==> src/rtl/score_display_if.sv <==
// Point inputs from the game state machine and the seven-segment / game-status outputs.
// master = game side driving points and newGame, slave = score_display.
interface score_display_if;
  logic       player1score;
  logic       player2score;
  logic       newGame;
  logic [3:0] sevenSegmentDigit;
  logic [6:0] sevenSegmentData;
  logic       gameOver;
  logic       winner;

  modport master (
    output player1score, player2score, newGame,
    input  sevenSegmentDigit, sevenSegmentData, gameOver, winner
  );

  modport slave (
    input  player1score, player2score, newGame,
    output sevenSegmentDigit, sevenSegmentData, gameOver, winner
  );
endinterface

==> src/rtl/score_display.sv <==
// Two-player BCD scorekeeper with win detection, scanned onto a 4-digit seven-segment display.
// Latency: score +1 one edge after a point edge, gameOver one edge later, glyph one edge after score.
// No backpressure; SCORE_LEADING_ZERO_BLANK_EN blanks a tens digit of 0.
module score_display #(
  parameter int REFRESH_DIV = 50000,
  parameter int WIN_SCORE   = 11
) (
  input logic          clk,
  input logic          rst,
  score_display_if.slave bus
);

  localparam int             CW      = (REFRESH_DIV > 1) ? $clog2(REFRESH_DIV) : 1;
  localparam logic [CW-1:0]  TERM    = CW'(REFRESH_DIV - 1);
  localparam logic [7:0]     WIN_BCD = {4'(WIN_SCORE / 10), 4'(WIN_SCORE % 10)};
`ifdef SCORE_LEADING_ZERO_BLANK_EN
  localparam bit BLANK_ZERO = 1'b1;
`else
  localparam bit BLANK_ZERO = 1'b0;
`endif

  logic [7:0]    p1Score, p2Score;   // {tens, ones}
  logic          p1Prev, p2Prev;
  logic [CW-1:0] refreshCnt;
  logic [1:0]    digitIdx;
  logic [3:0]    digitReg;
  logic [6:0]    segReg;
  logic          gameOverReg, winnerReg;

  logic          p1Edge, p2Edge, p1Hit, p2Hit;
  logic [1:0]    idxNext;
  logic [3:0]    digitVal, digNext;
  logic          isTens;
  logic [6:0]    segNext;

  function automatic logic [7:0] bcdInc(input logic [7:0] s);
    logic [7:0] r;
    if (s == 8'h99)             r = s;
    else if (s[3:0] == 4'd9)    r = {s[7:4] + 4'd1, 4'd0};
    else                        r = {s[7:4], s[3:0] + 4'd1};
    return r;
  endfunction

  function automatic logic [6:0] decode(input logic [3:0] d);
    logic [6:0] g;
    case (d)
      4'd0:    g = 7'b1000000;
      4'd1:    g = 7'b1111001;
      4'd2:    g = 7'b0100100;
      4'd3:    g = 7'b0110000;
      4'd4:    g = 7'b0011001;
      4'd5:    g = 7'b0010010;
      4'd6:    g = 7'b0000010;
      4'd7:    g = 7'b1111000;
      4'd8:    g = 7'b0000000;
      4'd9:    g = 7'b0010000;
      default: g = 7'b1111111;
    endcase
    return g;
  endfunction

  assign p1Edge = bus.player1score & ~p1Prev;
  assign p2Edge = bus.player2score & ~p2Prev;
  assign p1Hit  = (p1Score == WIN_BCD);
  assign p2Hit  = (p2Score == WIN_BCD);

  // Enable and glyph are computed for the index the scan is about to enter so both land together.
  always_comb begin
    idxNext  = digitIdx;
    if (refreshCnt == TERM) idxNext = digitIdx + 2'd1;
    digitVal = p2Score[3:0];
    isTens   = 1'b0;
    digNext  = 4'b1110;
    case (idxNext)
      2'd0: begin digitVal = p2Score[3:0]; isTens = 1'b0; digNext = 4'b1110; end
      2'd1: begin digitVal = p2Score[7:4]; isTens = 1'b1; digNext = 4'b1101; end
      2'd2: begin digitVal = p1Score[3:0]; isTens = 1'b0; digNext = 4'b1011; end
      2'd3: begin digitVal = p1Score[7:4]; isTens = 1'b1; digNext = 4'b0111; end
    endcase
    segNext = decode(digitVal);
    if (BLANK_ZERO && isTens && digitVal == 4'd0) segNext = 7'b1111111;
  end

  always_ff @(posedge clk) begin
    if (rst) begin
      p1Score     <= 8'h00;
      p2Score     <= 8'h00;
      p1Prev      <= 1'b0;
      p2Prev      <= 1'b0;
      refreshCnt  <= '0;
      digitIdx    <= 2'd0;
      digitReg    <= 4'b1110;
      segReg      <= 7'b1000000;
      gameOverReg <= 1'b0;
      winnerReg   <= 1'b0;
    end else begin
      p1Prev     <= bus.player1score;
      p2Prev     <= bus.player2score;
      refreshCnt <= (refreshCnt == TERM) ? '0 : refreshCnt + CW'(1);
      digitIdx   <= idxNext;
      digitReg   <= digNext;
      segReg     <= segNext;
      if (bus.newGame) begin
        p1Score     <= 8'h00;
        p2Score     <= 8'h00;
        gameOverReg <= 1'b0;
        winnerReg   <= 1'b0;
      end else if (!gameOverReg) begin
        if (p1Edge) p1Score <= bcdInc(p1Score);
        if (p2Edge) p2Score <= bcdInc(p2Score);
        // Player 1 takes priority when both hit the winning score together.
        if (p1Hit || p2Hit) begin
          gameOverReg <= 1'b1;
          winnerReg   <= ~p1Hit;
        end
      end
    end
  end

  assign bus.sevenSegmentDigit = digitReg;
  assign bus.sevenSegmentData  = segReg;
  assign bus.gameOver          = gameOverReg;
  assign bus.winner            = winnerReg;

endmodule

==> src/flat_wrapper.sv <==
// flat-port wrapper written by rule: the top's interface ports become plain ports
module score_display_flat 
#(
  parameter int REFRESH_DIV = 50000,
  parameter int WIN_SCORE   = 11
)
  (clk, rst, bus_player1score, bus_player2score, bus_newGame, bus_sevenSegmentDigit, bus_sevenSegmentData, bus_gameOver, bus_winner);
  score_display_if bus_i ();
  input logic clk;
  input logic rst;
  input wire logic [$bits(bus_i.player1score)-1:0] bus_player1score;
  input wire logic [$bits(bus_i.player2score)-1:0] bus_player2score;
  input wire logic [$bits(bus_i.newGame)-1:0] bus_newGame;
  output wire logic [$bits(bus_i.sevenSegmentDigit)-1:0] bus_sevenSegmentDigit;
  output wire logic [$bits(bus_i.sevenSegmentData)-1:0] bus_sevenSegmentData;
  output wire logic [$bits(bus_i.gameOver)-1:0] bus_gameOver;
  output wire logic [$bits(bus_i.winner)-1:0] bus_winner;
  assign bus_i.player1score = bus_player1score;
  assign bus_i.player2score = bus_player2score;
  assign bus_i.newGame = bus_newGame;
  assign bus_sevenSegmentDigit = bus_i.sevenSegmentDigit;
  assign bus_sevenSegmentData = bus_i.sevenSegmentData;
  assign bus_gameOver = bus_i.gameOver;
  assign bus_winner = bus_i.winner;
  score_display #(.REFRESH_DIV(REFRESH_DIV), .WIN_SCORE(WIN_SCORE)) u_core (.clk(clk), .rst(rst), .bus(bus_i));
endmodule
==> config.mk <==
export PLATFORM = ihp-sg13g2
export DESIGN_NAME = score_display_flat
export DESIGN_NICKNAME = d
export VERILOG_FILES = /design/src/rtl/score_display_if.sv /design/src/rtl/score_display.sv /design/src/flat_wrapper.sv
export SDC_FILE = /design/constraint.sdc
export NUM_CORES = 1
export LEC_CHECK = 0
export ABC_CLOCK_PERIOD_IN_PS = 1970
export BUFFER_PORTS_ARGS = -buffer_cell sg13g2_buf_2
export CORE_ASPECT_RATIO = 0.6
export CORE_MARGIN = 30
export CORE_UTILIZATION = 48
export CTS_CLUSTER_SIZE = 7
export DETAILED_ROUTE_END_ITERATION = 10
export GPL_ROUTABILITY_DRIVEN = 0
export PLACE_DENSITY = 0.67
export SLEW_MARGIN = 30
export SYNTH_ARGS = -nofsm -noshare
export SYNTH_HDL_FRONTEND = slang
export SYNTH_SLANG_ARGS = --single-unit
==> constraint.sdc <==
create_clock -name clk -period 1.97 [get_ports clk]
set_input_delay 0.0985 -clock clk [delete_from_list [all_inputs] [get_ports clk]]
set_output_delay 0.0985 -clock clk [all_outputs]
set_load 0.005 [all_outputs]
* Word-level counts from Yosys, hierarchy flattened
Memory sizes are Yosys's and may differ from the RTL's. A register that Yosys moved wholly into a read port is not among the register bits.
Index checks and enable logic that the tools add are counted.
** Cells by class
- Add/sub/neg operators :: 6
- Equality and inequality tests :: 10
- Mux-type cells :: 7
- Bitwise operators :: 8
- Reduce and logical (&&, ||, !) cells :: 9
** Operator list (count)
- $pmux W4 S4 :: 2
- $add A16 B1 Y16 const B :: 1
- $add A4 B1 Y4 const B :: 4
- $eq A16 B16 Y1 const B :: 1
- $eq A8 B5 Y1 const B :: 2
- $eq A8 B8 Y1 const B :: 2
- $eq A4 B4 Y1 const B :: 2
- $mux W4 :: 2
- $reduce_and A4 Y1 :: 2
- $not A1 Y1 :: 6
- $reduce_and A3 Y1 :: 2
- $eq A2 B2 Y1 const B :: 2
- $reduce_or A2 Y1 :: 2
- $add A2 B1 Y2 const B :: 1
- $and A1 B1 Y1 :: 2
- $eq A2 B1 Y1 const B :: 1
- $logic_not A2 Y1 :: 1
- $mux W1 :: 2
- $mux W2 :: 1
- $reduce_and A2 Y1 :: 1
- $logic_or A1 B1 Y1 :: 1
** Storage, ports and cells
- Flip-flop bits (word level) :: 42
- Memory bits (read-only) :: 112
- Input bits :: 5
- Output and inout bits :: 13
- Logic and storage cells :: 52
- Memories :: 1
** Memory list
- (no name shown) :: depth 16, bits a word 7, read ports 1, clocked after memory_dff 1, write ports 0, RTL line score_display.sv:46 : case (d)

* Depth between registers and ports, before layout
Gate-level depths: netlist of the first run.
- Depth after elaboration :: 4
- Gate-level depth with buffers :: 10
- Mapped depth without buffers :: 7

* Worst setup path before layout of the first run
OpenSTA, ideal clock, no wires.
- Path type :: register -> register
- Start :: reg u_core.refreshCnt[3]
- End :: reg u_core.segReg[3] (netlist: u_core.bus.sevenSegmentData[3])
- Library setup time :: 0.119 ns
- Arrival time :: 1.427 ns
- Data required time :: 1.851 ns
- Slack :: 0.424 ns
- Cell stages (with the launch flop) :: 10
- Buffers on the path :: 2
- Clock period less this slack :: 1.546 ns
- Cell sequence :: dfrbpq_1 and4_1 buf_4 and4_2 buf_8 a21oi_1 or4_2 a221oi_1 nor4_1 a21o_1
** On the way
- Longest elaborated chain between the ends :: 4
- Elaborated cells on any way between the ends :: 7
- Those cells by class :: eq/ne (4); mux (2); reduce/logical (1)
** RTL lines
- start, declared :: RTL line score_display.sv:24 : logic [CW-1:0] refreshCnt;
- start signal, assigned :: RTL line score_display.sv:99 : refreshCnt <= (refreshCnt == TERM) ? '0 : refreshCnt + CW'(1);
- $eq A16 B16 Y1 * :: RTL line score_display.sv:70 : if (refreshCnt == TERM) idxNext = digitIdx + 2'd1;
- $mux W2 * :: RTL line score_display.sv:70
- $eq A2 B2 Y1 (tied with other cells)
- $pmux W4 S4 * :: RTL line score_display.sv:74 : case (idxNext)
- end, declared :: RTL line score_display.sv:27 : logic [6:0] segReg;
Mark *: on every way between the ends. The rest lies on a longest branch, timed or not.
A chain may end at the register's enable or synchronous reset.

* Worst setup path after layout of the first run
- Start :: reg u_core.refreshCnt[0]
- End :: reg u_core.segReg[3] (netlist: u_core.bus.sevenSegmentData[3])
Same word-level chain as after synthesis.

==> run summary, run 1 <==
Fraction of synthesized cell area in xor and xnor cells - 7.975%
Data arrival time of the worst path - 1970 ps
Effective utilization at floorplan - 48.46%
Worst hold path class - primary input to flip-flop
Setup clock skew after layout - 6.702 ps
Placed instance area - 5552 µm²
Average wire per cell in the routed design - 21.39 µm
Share of layout cells above drive strength 1 - 8.663%
Post-synthesis share of cell area spent on and, or, nand and nor gates - 30.15%
Maximum fanout along the worst path - 8
Pin count of the biggest net entering global routing - 9
Fillcell total - 584
Pleak - 0.3213 µW
Setup TNS Final - 0 ps
Vertical die dimension - 139.8 µm
Area growth from synthesis to layout - 12.57%
Util after Layout - 54.55%
Net count reported at finish - 404
Overall global routing resource usage - 4.466%
Max_cap viols - 0
Sinks on the clock net - 49
Final setup violation count - 0
Total inserted antenna cells - 0
Number of buffers on the longest clock path - 2
Worst slew margin relative to its limit - 85.18%
Worst hold-check slack - 25.86 ps
Die boundary width - 193.0 µm
Ys flop type - dfrbpq_1
HPWL after detailed placement - 6856 µm
Dominant combinational cell family by area after synthesis - simple AND/OR/NAND/NOR gates
RSZ-0062 raised after global routing - false
Complex-gate fraction of the synthesized area - 8.791%
Number of tap instances - 0
Power density normalized to cell area - 315.2 nW/µm²
Register area share after synthesis - 47.10%
Netlist area before placement - 5097 µm²
Post-CTS Setup Inserts - 0
First-pass GRT wire length - 14050 µm
Mean instance size in the synthesized netlist - 15.88 µm²
Initial drt markers - 70
Vias per inst - 5.804
Antenna Nets Post-Route - 0
Yosys warning count - 1
Final min period - 1845 ps
TritonCTS clock tree - built
Overflow left after global routing - 0
Number of failing hold endpoints at the final stage - 0
Overall Power - 1808 µW
IR drop worst, VDD - 4.379 mV
Via count of the first global-routing pass - 2432
Final wirelength - 8643 µm
Total via count after detailed routing - 2345
Clock latency at the later pin of the worst-skew pair - 240 ps
Max-fanout violation count - 0
Number of remaining DRC errors - 0
First-pass detailed-route iteration total - 4
Portion of netlist area occupied by mux cells - 1.424%
Maximum frequency from static timing analysis - 541.9 MHz
Number of antenna violations at the first check in global routing - 0
Commonest cells after routing, fill and taps aside - dfrbpq_1, tiehi, nor2_1, nand2_1, a21oi_1
H-tree depth - 3
Number of register bits inferred by synthesis - 49
Type of element capturing the critical path - flip-flop
Worst setup SP type - flip-flop
Area of the core - 10520 µm²
Port buffer count - 17
Design area - 5737 µm²
Max-slew violation total from the final report - 0
Number of library cell types mapped by synthesis - 32
Crit path required time - 2090 ps
Slew at the pin with the worst max-slew slack - 371.6 ps
Outcome - finished, final reports clean
Clock buffer count from CTS - 9
Post-Synthesis Cells - 321
Num ports - 18
Clock root cell - buf_4
Clock input transition at the sequential cells of the worst setup and hold paths - 50 ps
Type of the worst setup path - flip-flop to flip-flop
Post-route clock period utilization - 93.68%
Overall die area - 26990 µm²
Number of rows in the core area - 21
==> cell type report <==
type / count / area, µm² / area share [%]
multi-input combinational: 245 / 2464 / 42.95
sequential: 49 / 2400 / 41.84
tie: 49 / 355.6 / 6.199
timing repair buffer: 34 / 288.5 / 5.028
clock buffer: 9 / 130.6 / 2.277
inverter: 11 / 59.88 / 1.044
clock inverter: 7 / 38.10 / 0.6641
==> worst paths after layout <==
kind / start / endpoint / slack [ps] / cells past startpoint
setup / recovery: u_core.refreshCnt[0] / u_core.bus.sevenSegmentData[3] / 120 / 8
hold / removal: bus_player2score / u_core.p2Prev / 30 / 3
setup reg to reg: u_core.refreshCnt[0] / u_core.bus.sevenSegmentData[3] / 120 / 8
hold reg to reg: u_core.bus.winner / u_core.bus.winner / 300 / 2
==> routing by layer <==
| metal | up-vias | GRT usage, % | wire, µm |
|---|---|---|---|
| Metal1 | 1263 | - | - |
| Metal2 | 1054 | 9.305 | 3952 |
| Metal3 | 26 | 8.584 | 4575 |
| Metal4 | 2 | 0 | 103 |
| Metal5 | - | 0 | 12 |
==> state kept, by name (all words and copies together), names as in the netlist <==
register / cells
u_core.bus.gameOver: 1
u_core.bus.sevenSegmentData: 7
u_core.bus.sevenSegmentDigit: 4
u_core.p2Score: 8
u_core.p1Score: 8
u_core.p1Prev: 1
u_core.p2Prev: 1
u_core.refreshCnt: 16
u_core.bus.winner: 1
u_core.digitIdx: 2
==> timing repair <==
item,CTS,global route
gates resized for setup,0,0
setup endpoints to repair,0,1
hold endpoints to repair,0,1
hold buffers,0,1
==> Yosys cell counts (all sizes together), types with 6 or more instances <==
| master | number | area [µm²] |
|---|---|---|
| dfrbpq | 49 | 2400 |
| nor2 | 46 | 333.8 |
| nand2 | 32 | 232.2 |
| a21oi | 24 | 217.7 |
| xor2 | 17 | 246.8 |
| nand3 | 16 | 145.2 |
| nor4 | 16 | 217.7 |
| buf | 15 | 165.1 |
| nor3 | 13 | 117.9 |
| o21ai | 13 | 117.9 |
| inv | 11 | 59.88 |
| xnor2 | 11 | 159.7 |
| and4 | 9 | 134.3 |
| nand4 | 9 | 97.98 |
| or2 | 7 | 63.50 |
| and2 | 6 | 54.43 |
==> power by group <==
group / internal (µW) / switching, µW
logic: 15.8 / 33.5
clock network: 179 / 231
registers: 1340 / 5.90
==> cell families after synthesis <==
| group | Yosys count |
|---|---|
| and+or+nand+nor | 167 |
| other | 1 |
| buffers and inverters | 26 |
| AOI/OAI and AO/OA | 46 |
| DFF | 49 |
| muxes | 4 |
| xor gates and xnor gates | 28 |
==> critical path, cell delays in order, from the launching register on <==
cell and delay, ps:
dfrbpq_1 240, and4_1 240, and4_2 250, buf_1 170, a21oi_1 110, or4_2 270, a221oi_1 210, nor4_1 120
a21o_1 130
==> stage by stage <==
stage	instances	setup WS [ps]
CTS	403	149.5
global placement	387	220.2
floorplan	369	423.6
global route	404	1.600
detailed placement	387	163.3
finish	404	124.6
(Power assumes the default switching activity.)
==> inputs of run 2 (changes only) <==
--- a/config.mk
+++ b/config.mk
@@ -5,7 +5,7 @@
 export SDC_FILE = /design/constraint.sdc
 export NUM_CORES = 1
 export LEC_CHECK = 0
-export ABC_CLOCK_PERIOD_IN_PS = 1970
+export ABC_CLOCK_PERIOD_IN_PS = 1480
 export BUFFER_PORTS_ARGS = -buffer_cell sg13g2_buf_2
 export CORE_ASPECT_RATIO = 0.6
 export CORE_MARGIN = 30
@@ -13,7 +13,7 @@
 export CTS_CLUSTER_SIZE = 7
 export DETAILED_ROUTE_END_ITERATION = 10
 export GPL_ROUTABILITY_DRIVEN = 0
-export PLACE_DENSITY = 0.67
+export PLACE_DENSITY = 0.7
 export SLEW_MARGIN = 30
 export SYNTH_ARGS = -nofsm -noshare
 export SYNTH_HDL_FRONTEND = slang
==> constraint.sdc (replaced) <==
create_clock -name clk -period 1.48 [get_ports clk]
set_input_delay 0.074 -clock clk [delete_from_list [all_inputs] [get_ports clk]]
set_output_delay 0.074 -clock clk [all_outputs]
set_load 0.005 [all_outputs]
==> run 2 against run 1 <==
Against the previous run: the run now ends with setup timing unresolved; sequential power up 33%; sequential share of layout area down 4.9 points; wire length up 11%; core utilization up 7.4 points; combinational power up 59%; power up 33%; critical path type unchanged; highest routed layer is now Metal4.
==> run summary, run 2 (synthesis results as in run 1) <==
Outcome - finished with violations
Violations in the final reports - setup timing
Util after Layout - 61.92% (+7.4 points)
Clock latency at the later pin of the worst-skew pair - 240 ps (about the same)
Number of antenna violations at the first check in global routing - 0 (unchanged)
Number of buffers on the longest clock path - 2 (unchanged)
Sinks on the clock net - 49 (unchanged)
Number of flip-flops in the largest register - 16 (unchanged)
Average wire per cell in the routed design - 20.18 µm (-5.7%)
Clock buffer count from CTS - 9 (unchanged)
Setup TNS Final - -293.5 ps (-293.5 ps)
Vertical die dimension - 139.8 µm (unchanged)
Worst path max stage delay - 230 ps (-40 ps)
TritonCTS clock tree - built
Fillcell total - 555 (-5.0%)
Num ports - 18 (unchanged)
IR drop worst, VDD - 4.764 mV (+8.8%)
Commonest cells after routing, fill and taps aside - buf_1, tiehi, dfrbpq_1, nor2_1, buf_2
Total inserted antenna cells - 0 (unchanged)
First-pass GRT wire length - 15110 µm (+7.5%)
Placed instance area - 6087 µm² (+9.6%)
Data arrival time of the worst path - 1670 ps (-300 ps)
Pleak - 0.2789 µW (-13%)
Design area - 6512 µm² (+14%)
H-tree depth - 3 (unchanged)
HPWL after detailed placement - 7417 µm (+8.2%)
Via count of the first global-routing pass - 2668 (+9.7%)
Worst path setup slack after routing - -69.03 ps (-193.6 ps)
Clock input transition at the sequential cells of the worst setup and hold paths - 50 ps (about the same)
Setup clock skew after layout - 4.218 ps (-2.484 ps)
Net count reported at finish - 477 (+18%)
Port buffer count - 17 (unchanged)
Worst hold path class - primary input to flip-flop
Overall global routing resource usage - 4.804% (+0.34 points)
Maximum frequency from static timing analysis - 645.6 MHz (+19%)
Max-slew violation total from the final report - 0 (unchanged)
Most Frequent Cell on Critical Path - a21o_1
Share of layout cells above drive strength 1 - 17.19% (+8.5 points)
Post-route clock period utilization - 104.7% (+11 points)
Number of failing hold endpoints at the final stage - 0 (unchanged)
Type of element capturing the critical path - flip-flop
RSZ-0062 raised after global routing - true
Top cell family by delay on the critical path - simple AND/OR/NAND/NOR gates
Crit path required time - 1600 ps (-490 ps)
Number of rows in the core area - 21 (unchanged)
Initial drt markers - 156 (+120%)
Final wirelength - 9628 µm (+11%)
Effective utilization at floorplan - 48.46% (unchanged)
Overflow left after global routing - 0 (unchanged)
Most common cell after layout, fill and taps aside - buf_1
Registers with the most flip-flops - u_core.refreshCnt: 16 flops, u_core.p1Score: 8 flops, u_core.p2Score: 8 flops
Reg with most FFs - u_core.refreshCnt
Register area - 2406 µm² (+0.23%)
Number of tap instances - 0 (unchanged)
Total via count after detailed routing - 2621 (+12%)
Worst setup SP type - flip-flop
Crit path max-delay cell type - and4_2
Area growth from synthesis to layout - 27.77%
Maximum fanout along the worst path - 7 (-1)
CP Buf/Inv Count - 2 (+1)
Antenna Nets Post-Route - 0 (unchanged)
Max-fanout violation count - 0 (unchanged)
Number of remaining DRC errors - 0 (unchanged)
Multi-input gate area in the final layout - 2618 µm² (+6.3%)
Slew at the pin with the worst max-slew slack - 247.7 ps (-123.9 ps)
Overall die area - 26990 µm² (unchanged)
First-pass detailed-route iteration total - 4 (unchanged)
Die boundary width - 193.0 µm (unchanged)
Cells traversed along the worst timing path - and4_1, and4_2, buf_8, a21o_1, a21o_1, a22oi_1, buf_2, nor4_2, a21o_1
Power density normalized to cell area - 370.0 nW/µm² (+17%)
Worst slew margin relative to its limit - 90.12% (+4.9 points)
Max_cap viols - 0 (unchanged)
Area of the core - 10520 µm² (unchanged)
Final min period - 1549 ps (-296.4 ps)
Type of the worst setup path - flip-flop to flip-flop
Pin count of the biggest net entering global routing - 9 (unchanged)
Vias per inst - 5.495 (-5.3%)
Clock root cell - buf_4
Final setup violation count - 7 (+7)
## run 2: cell count changes in the layout (fill, tap and decap cells not counted), sizes merged
cell / previous run / this run
buf: 42 / 114
dlygate4sd3: 1 / 2
## run 2: what timing repair did
action                                  in CTS  in global routing
pin swaps                                   19                 11
resized for setup                            9                 19
endpoints found under the setup margin       7                 15
hold buffers                                 2                  0
endpoints found under the hold margin        2                  0
setup buffers                                6                  2
## run 2: worst paths after layout
| check | from | end | slack [ps] | depth (start not counted) |
|---|---|---|---|---|
| max | u_core.refreshCnt[0] | u_core.bus.sevenSegmentData[3] | -70 | 9 |
| min | rst | u_core.bus.sevenSegmentDigit[2] | 100 | 3 |
| max reg2reg | u_core.refreshCnt[0] | u_core.bus.sevenSegmentData[3] | -70 | 9 |
| min reg2reg | u_core.bus.winner | u_core.bus.winner | 290 | 2 |
## run 2: per-stage QoR
step	total power, µW	hold slack [ps]	cells	setup slack, ps
after global routing	2481	88.22	477	-152.8
after global placement	1888	234.9	451	-48.27
final	2410	97.13	477	-69.03
after CTS	2428	88.68	475	-71.17
after floorplan	1865	165.6	369	-29.92
after detailed placement	1889	238.9	451	-103.3
## run 2: cell type report
| class | count | area share [%] |
|---|---|---|
| clock buffer | 9 | 2.006 |
| clock inverter | 7 | 0.5851 |
| inverter | 11 | 0.9195 |
| multi-input combinational | 245 | 40.21 |
| sequential | 49 | 36.95 |
| tie | 49 | 5.461 |
| timing repair buffer | 107 | 13.88 |
## run 2: where the power goes
part / switching, µW / internal, µW
Sequential: 5.22 / 1790
Clock: 299 / 238
Combinational: 50.6 / 28.0
Total: 354 / 2050
## run 2: metal layers
metal   wire, µm  global-route usage [%]  vias up
Metal1         -                       -     1417
Metal2      4550                   10.37     1149
Metal3      4707                   8.908       55
Metal4       369                 0.04932        0
Metal5         0                       0        -
## run 2: worst min-delay path, delay by kind of cell
kind	cells	cell delay, ps
buffers and inverters	2	160
and+or+nand+nor	1	70
==> inputs of run 3 (changes only) <==
--- a/config.mk
+++ b/config.mk
@@ -5,16 +5,18 @@
 export SDC_FILE = /design/constraint.sdc
 export NUM_CORES = 1
 export LEC_CHECK = 0
+export ABC_AREA = 1
 export ABC_CLOCK_PERIOD_IN_PS = 1480
 export BUFFER_PORTS_ARGS = -buffer_cell sg13g2_buf_2
 export CORE_ASPECT_RATIO = 0.6
 export CORE_MARGIN = 30
 export CORE_UTILIZATION = 48
+export CTS_BUF_LIST = sg13g2_buf_16
 export CTS_CLUSTER_SIZE = 7
 export DETAILED_ROUTE_END_ITERATION = 10
 export GPL_ROUTABILITY_DRIVEN = 0
 export PLACE_DENSITY = 0.7
-export SLEW_MARGIN = 30
+export SLEW_MARGIN = 10
 export SYNTH_ARGS = -nofsm -noshare
 export SYNTH_HDL_FRONTEND = slang
 export SYNTH_SLANG_ARGS = --single-unit
==> run 3 against run 2 <==
Against the previous run: the run still ends with setup timing unresolved; area after synthesis down 9.5%; sequential share of layout area up 3.2 points; global-route usage down 0.34 points; die area down 6.1%; worst setup slack worse by 13 ps; hold slack worse by 28 ps; sequential power about the same; critical path depth up 5; critical path type unchanged.
==> run summary, run 3 <==
Most numerous cell types in the synthesized netlist - nor2_1, inv_1, dfrbpq_1
Path depth of the worst reg2reg path - 14 (+5)
Clock input transition at the sequential cells of the worst setup and hold paths - 20 ps (-30 ps)
Antenna Nets Post-Route - 0 (unchanged)
Data arrival time of the worst path - 1590 ps (-80 ps)
First-pass GRT wire length - 12710 µm (-16%)
Post-Synthesis Cells - 325 (+1.2%)
Placed instance area - 5229 µm² (-14%)
Registers with the most flip-flops - u_core.refreshCnt: 16 flops, u_core.p1Score: 8 flops, u_core.p2Score: 8 flops
Outcome - finished with violations
Type of element capturing the critical path - flip-flop
Register area share after synthesis - 52.07% (+5.0 points)
Number of failing hold endpoints at the final stage - 0 (unchanged)
Area of the core - 9544 µm² (-9.2%)
Overall Power - 3187 µW (+32%)
IR drop worst, VDD - 10.80 mV (+130%)
Number of register bits inferred by synthesis - 49 (unchanged)
Most area-hungry cell type in the Yosys netlist - dfrbpq_1
Post-route insts no fill - 451 (-5.5%)
Number of flip-flops in the largest register - 16 (unchanged)
Clock root cell - buf_16
RSZ-0062 raised after global routing - true
Design area - 6006 µm² (-7.8%)
HPWL after detailed placement - 6050 µm (-18%)
Clock buffer count from CTS - 9 (unchanged)
Initial drt markers - 139 (-11%)
Violations in the final reports - setup timing
Max-slew violation total from the final report - 0 (unchanged)
Net count reported at finish - 451 (-5.5%)
Dominant combinational cell family by area after synthesis - simple AND/OR/NAND/NOR gates
Number of rows in the core area - 20 (-4.8%)
First-pass detailed-route iteration total - 4 (unchanged)
Worst path setup slack after routing - -82.36 ps (-13.33 ps)
Quantity of hold-fixing buffers added after cts - 0 (-2)
Overall global routing resource usage - 4.460% (-0.34 points)
Portion of netlist area occupied by mux cells - 0% (-1.4 points)
Worst R2R Start - u_core.refreshCnt[1]
Overall die area - 25350 µm² (-6.1%)
Power density normalized to cell area - 530.7 nW/µm² (+43%)
Final min period - 1562 ps (+13.33 ps)
Average wire per cell in the routed design - 18.52 µm (-8.2%)
Pin count of the biggest net entering global routing - 9 (unchanged)
TritonCTS clock tree - built
Total via count after detailed routing - 2288 (-13%)
Max-fanout violation count - 0 (unchanged)
Maximum frequency from static timing analysis - 640.1 MHz (-0.85%)
Post-synthesis share of cell area spent on and, or, nand and nor gates - 36.52% (+6.4 points)
Worst hold path class - primary input to flip-flop
Complex-gate fraction of the synthesized area - 3.542% (-5.2 points)
Worst r2r dst - u_core.bus.sevenSegmentData[2]
Clock latency at the later pin of the worst-skew pair - 160 ps (-80 ps)
Number of remaining DRC errors - 0 (unchanged)
Maximum fanout along the worst path - 5 (-2)
Cell count after placement - 406 (-10%)
Share of layout cells above drive strength 1 - 19.73% (+2.5 points)
Post-route clock period utilization - 105.6% (+0.90 points)
Reg with most FFs - u_core.refreshCnt
Stages on the worst setup path - 14 (+5)
Worst setup SP type - flip-flop
Netlist area before placement - 4610 µm² (-9.5%)
Port buffer count - 17 (unchanged)
Yosys warning count - 1 (unchanged)
Library cell with the highest instance count after synthesis - nor2_1
CP Buf/Inv Count - 4 (+2)
Critical path destination - u_core.bus.sevenSegmentData[2]
Via count of the first global-routing pass - 2253 (-16%)
Origin of the worst setup path - u_core.refreshCnt[1]
Setup clock skew after layout - 2.477 ps (-1.741 ps)
Crit path max-delay cell type - dfrbpq_2
Total inserted antenna cells - 0 (unchanged)
Final setup violation count - 8 (+1)
Worst slew margin relative to its limit - 91.47% (+1.3 points)
Commonest cells after routing, fill and taps aside - nor2_1, inv_1, tiehi, buf_1, dfrbpq_1
R2R Setup Slk - -80 ps (about the same)
Ys flop type - dfrbpq_1
Number of tap instances - 0 (unchanged)
Sinks on the clock net - 49 (unchanged)
Slew at the pin with the worst max-slew slack - 213.9 ps (-33.81 ps)
Area growth from synthesis to layout - 30.26%
Number of library cell types mapped by synthesis - 23 (-28%)
Vertical die dimension - 135.9 µm (-2.8%)
Type of the worst setup path - flip-flop to flip-flop
Mean instance size in the synthesized netlist - 14.19 µm² (-11%)
Overflow left after global routing - 0 (unchanged)
Worst path max stage delay - 180 ps (-50 ps)
H-tree depth - 3 (unchanged)
Effective utilization at floorplan - 48.31% (-0.16 points)
Fraction of synthesized cell area in xor and xnor cells - 0.6297% (-7.3 points)
Number of buffers on the longest clock path - 2 (unchanged)
Top cell family by delay on the critical path - simple AND/OR/NAND/NOR gates
Vias per inst - 5.073 (-7.7%)
Number of antenna violations at the first check in global routing - 0 (unchanged)
Crit path required time - 1510 ps (-90 ps)
Most common cell after layout, fill and taps aside - nor2_1
Max_cap viols - 0 (unchanged)
Most Frequent Cell on Critical Path - nand2_2
Cells traversed along the worst timing path - nand2_2, nor3_2, buf_1, nand4_1, buf_4, buf_1, nand2_2, nor2b_2, nand2_1, o21ai_1, nor2_2, inv_2, nand2_2, a21oi_1
Num ports - 18 (unchanged)
Area share of the leading cell type in the synthesized netlist - 52.07% (+5.0 points)
Largest cells by area after synthesis - dfrbpq_1, nor2_1, nor3_1
Die boundary width - 186.5 µm (-3.4%)
Final wirelength - 8353 µm (-13%)
Pleak - 0.2506 µW (-10%)
-- run 3: changes by cell type after synthesis, sizes merged, moves of 7 or more --
| cell | change |
|---|---|
| nor4 | -13 |
| buf | -12 |
| nand2 | +16 |
| a21oi | -12 |
| nor3 | +24 |
| or2 | -7 |
| xor2 | -17 |
| inv | +44 |
| xnor2 | -9 |
| and4 | -9 |
| o21ai | -7 |
| nor2 | +27 |
-- run 3: layout make-up --
class | instances | area (µm²)
Multi-Input combinational cell | 217 | 1965
Clock buffer | 9 | 408.2
Timing Repair Buffer | 65 | 513.5
Tie cell | 49 | 355.6
Sequential cell | 49 | 2410
Fill cell | 507 | 3538
Clock inverter | 7 | 38.10
Inverter | 55 | 315.7
-- run 3: how the worst min path moves through the flow --
stage	slack, ps	startpoint	depth (start not counted)	to
final	70	bus_player2score	3	u_core.p2Prev
after global routing	70	bus_player1score	3	u_core.p1Prev
after CTS	60	bus_player2score	3	u_core.p2Prev
after detailed placement	240	bus_player2score	3	u_core.p2Prev
after global placement	240	bus_player2score	3	u_core.p2Prev
after floorplan	170	bus_player1score	2	u_core.p1Prev
-- run 3: what timing repair did --
item / in CTS / in global routing
pin swaps: 11 / 17
cloned: 0 / 0
setup buffers: 10 / 20
resized for setup: 17 / 17
setup endpoints to repair: 8 / 10
-- run 3: per-layer routing --
layer	up-vias	GRT usage [%]	routed length [µm]
Metal5	-	0	0
Metal4	0	0	198
Metal3	44	7.906	3842
Metal2	987	10.17	4312
Metal1	1257	-	-
-- run 3: where the power goes --
| part | total (µW) | switching (µW) | internal (µW) |
|---|---|---|---|
| combinational | 80.2 | 55.1 | 25.1 |
| sequential | 1810 | 5.90 | 1800 |
| clock | 1300 | 401 | 897 |
-- run 3: per-stage QoR --
step | TNS, ps | hold WS, ps | utilization, % | worst slack (ps)
after floorplan | 0 | 165.6 | - | 106.1
after global placement | -382.5 | 237.2 | 54.79 | -80.39
after detailed placement | -487.9 | 239.4 | 54.79 | -84.84
after CTS | -162.9 | 57.63 | 60.89 | -45.87
after global routing | -1619 | 70.02 | 62.93 | -220.4
final | -583.7 | 69.38 | 62.93 | -82.36
-- run 3: logic make-up after synthesis --
logic type	count (synthesis)
compound gates	18
xor+xnor	2
buf+inv	58
flops	49
other cells	1
simple gates	197
-- run 3: worst min-delay path: stages --
cell,delay [ps]
buf_2,60
inv_1,40
nor2_1,30
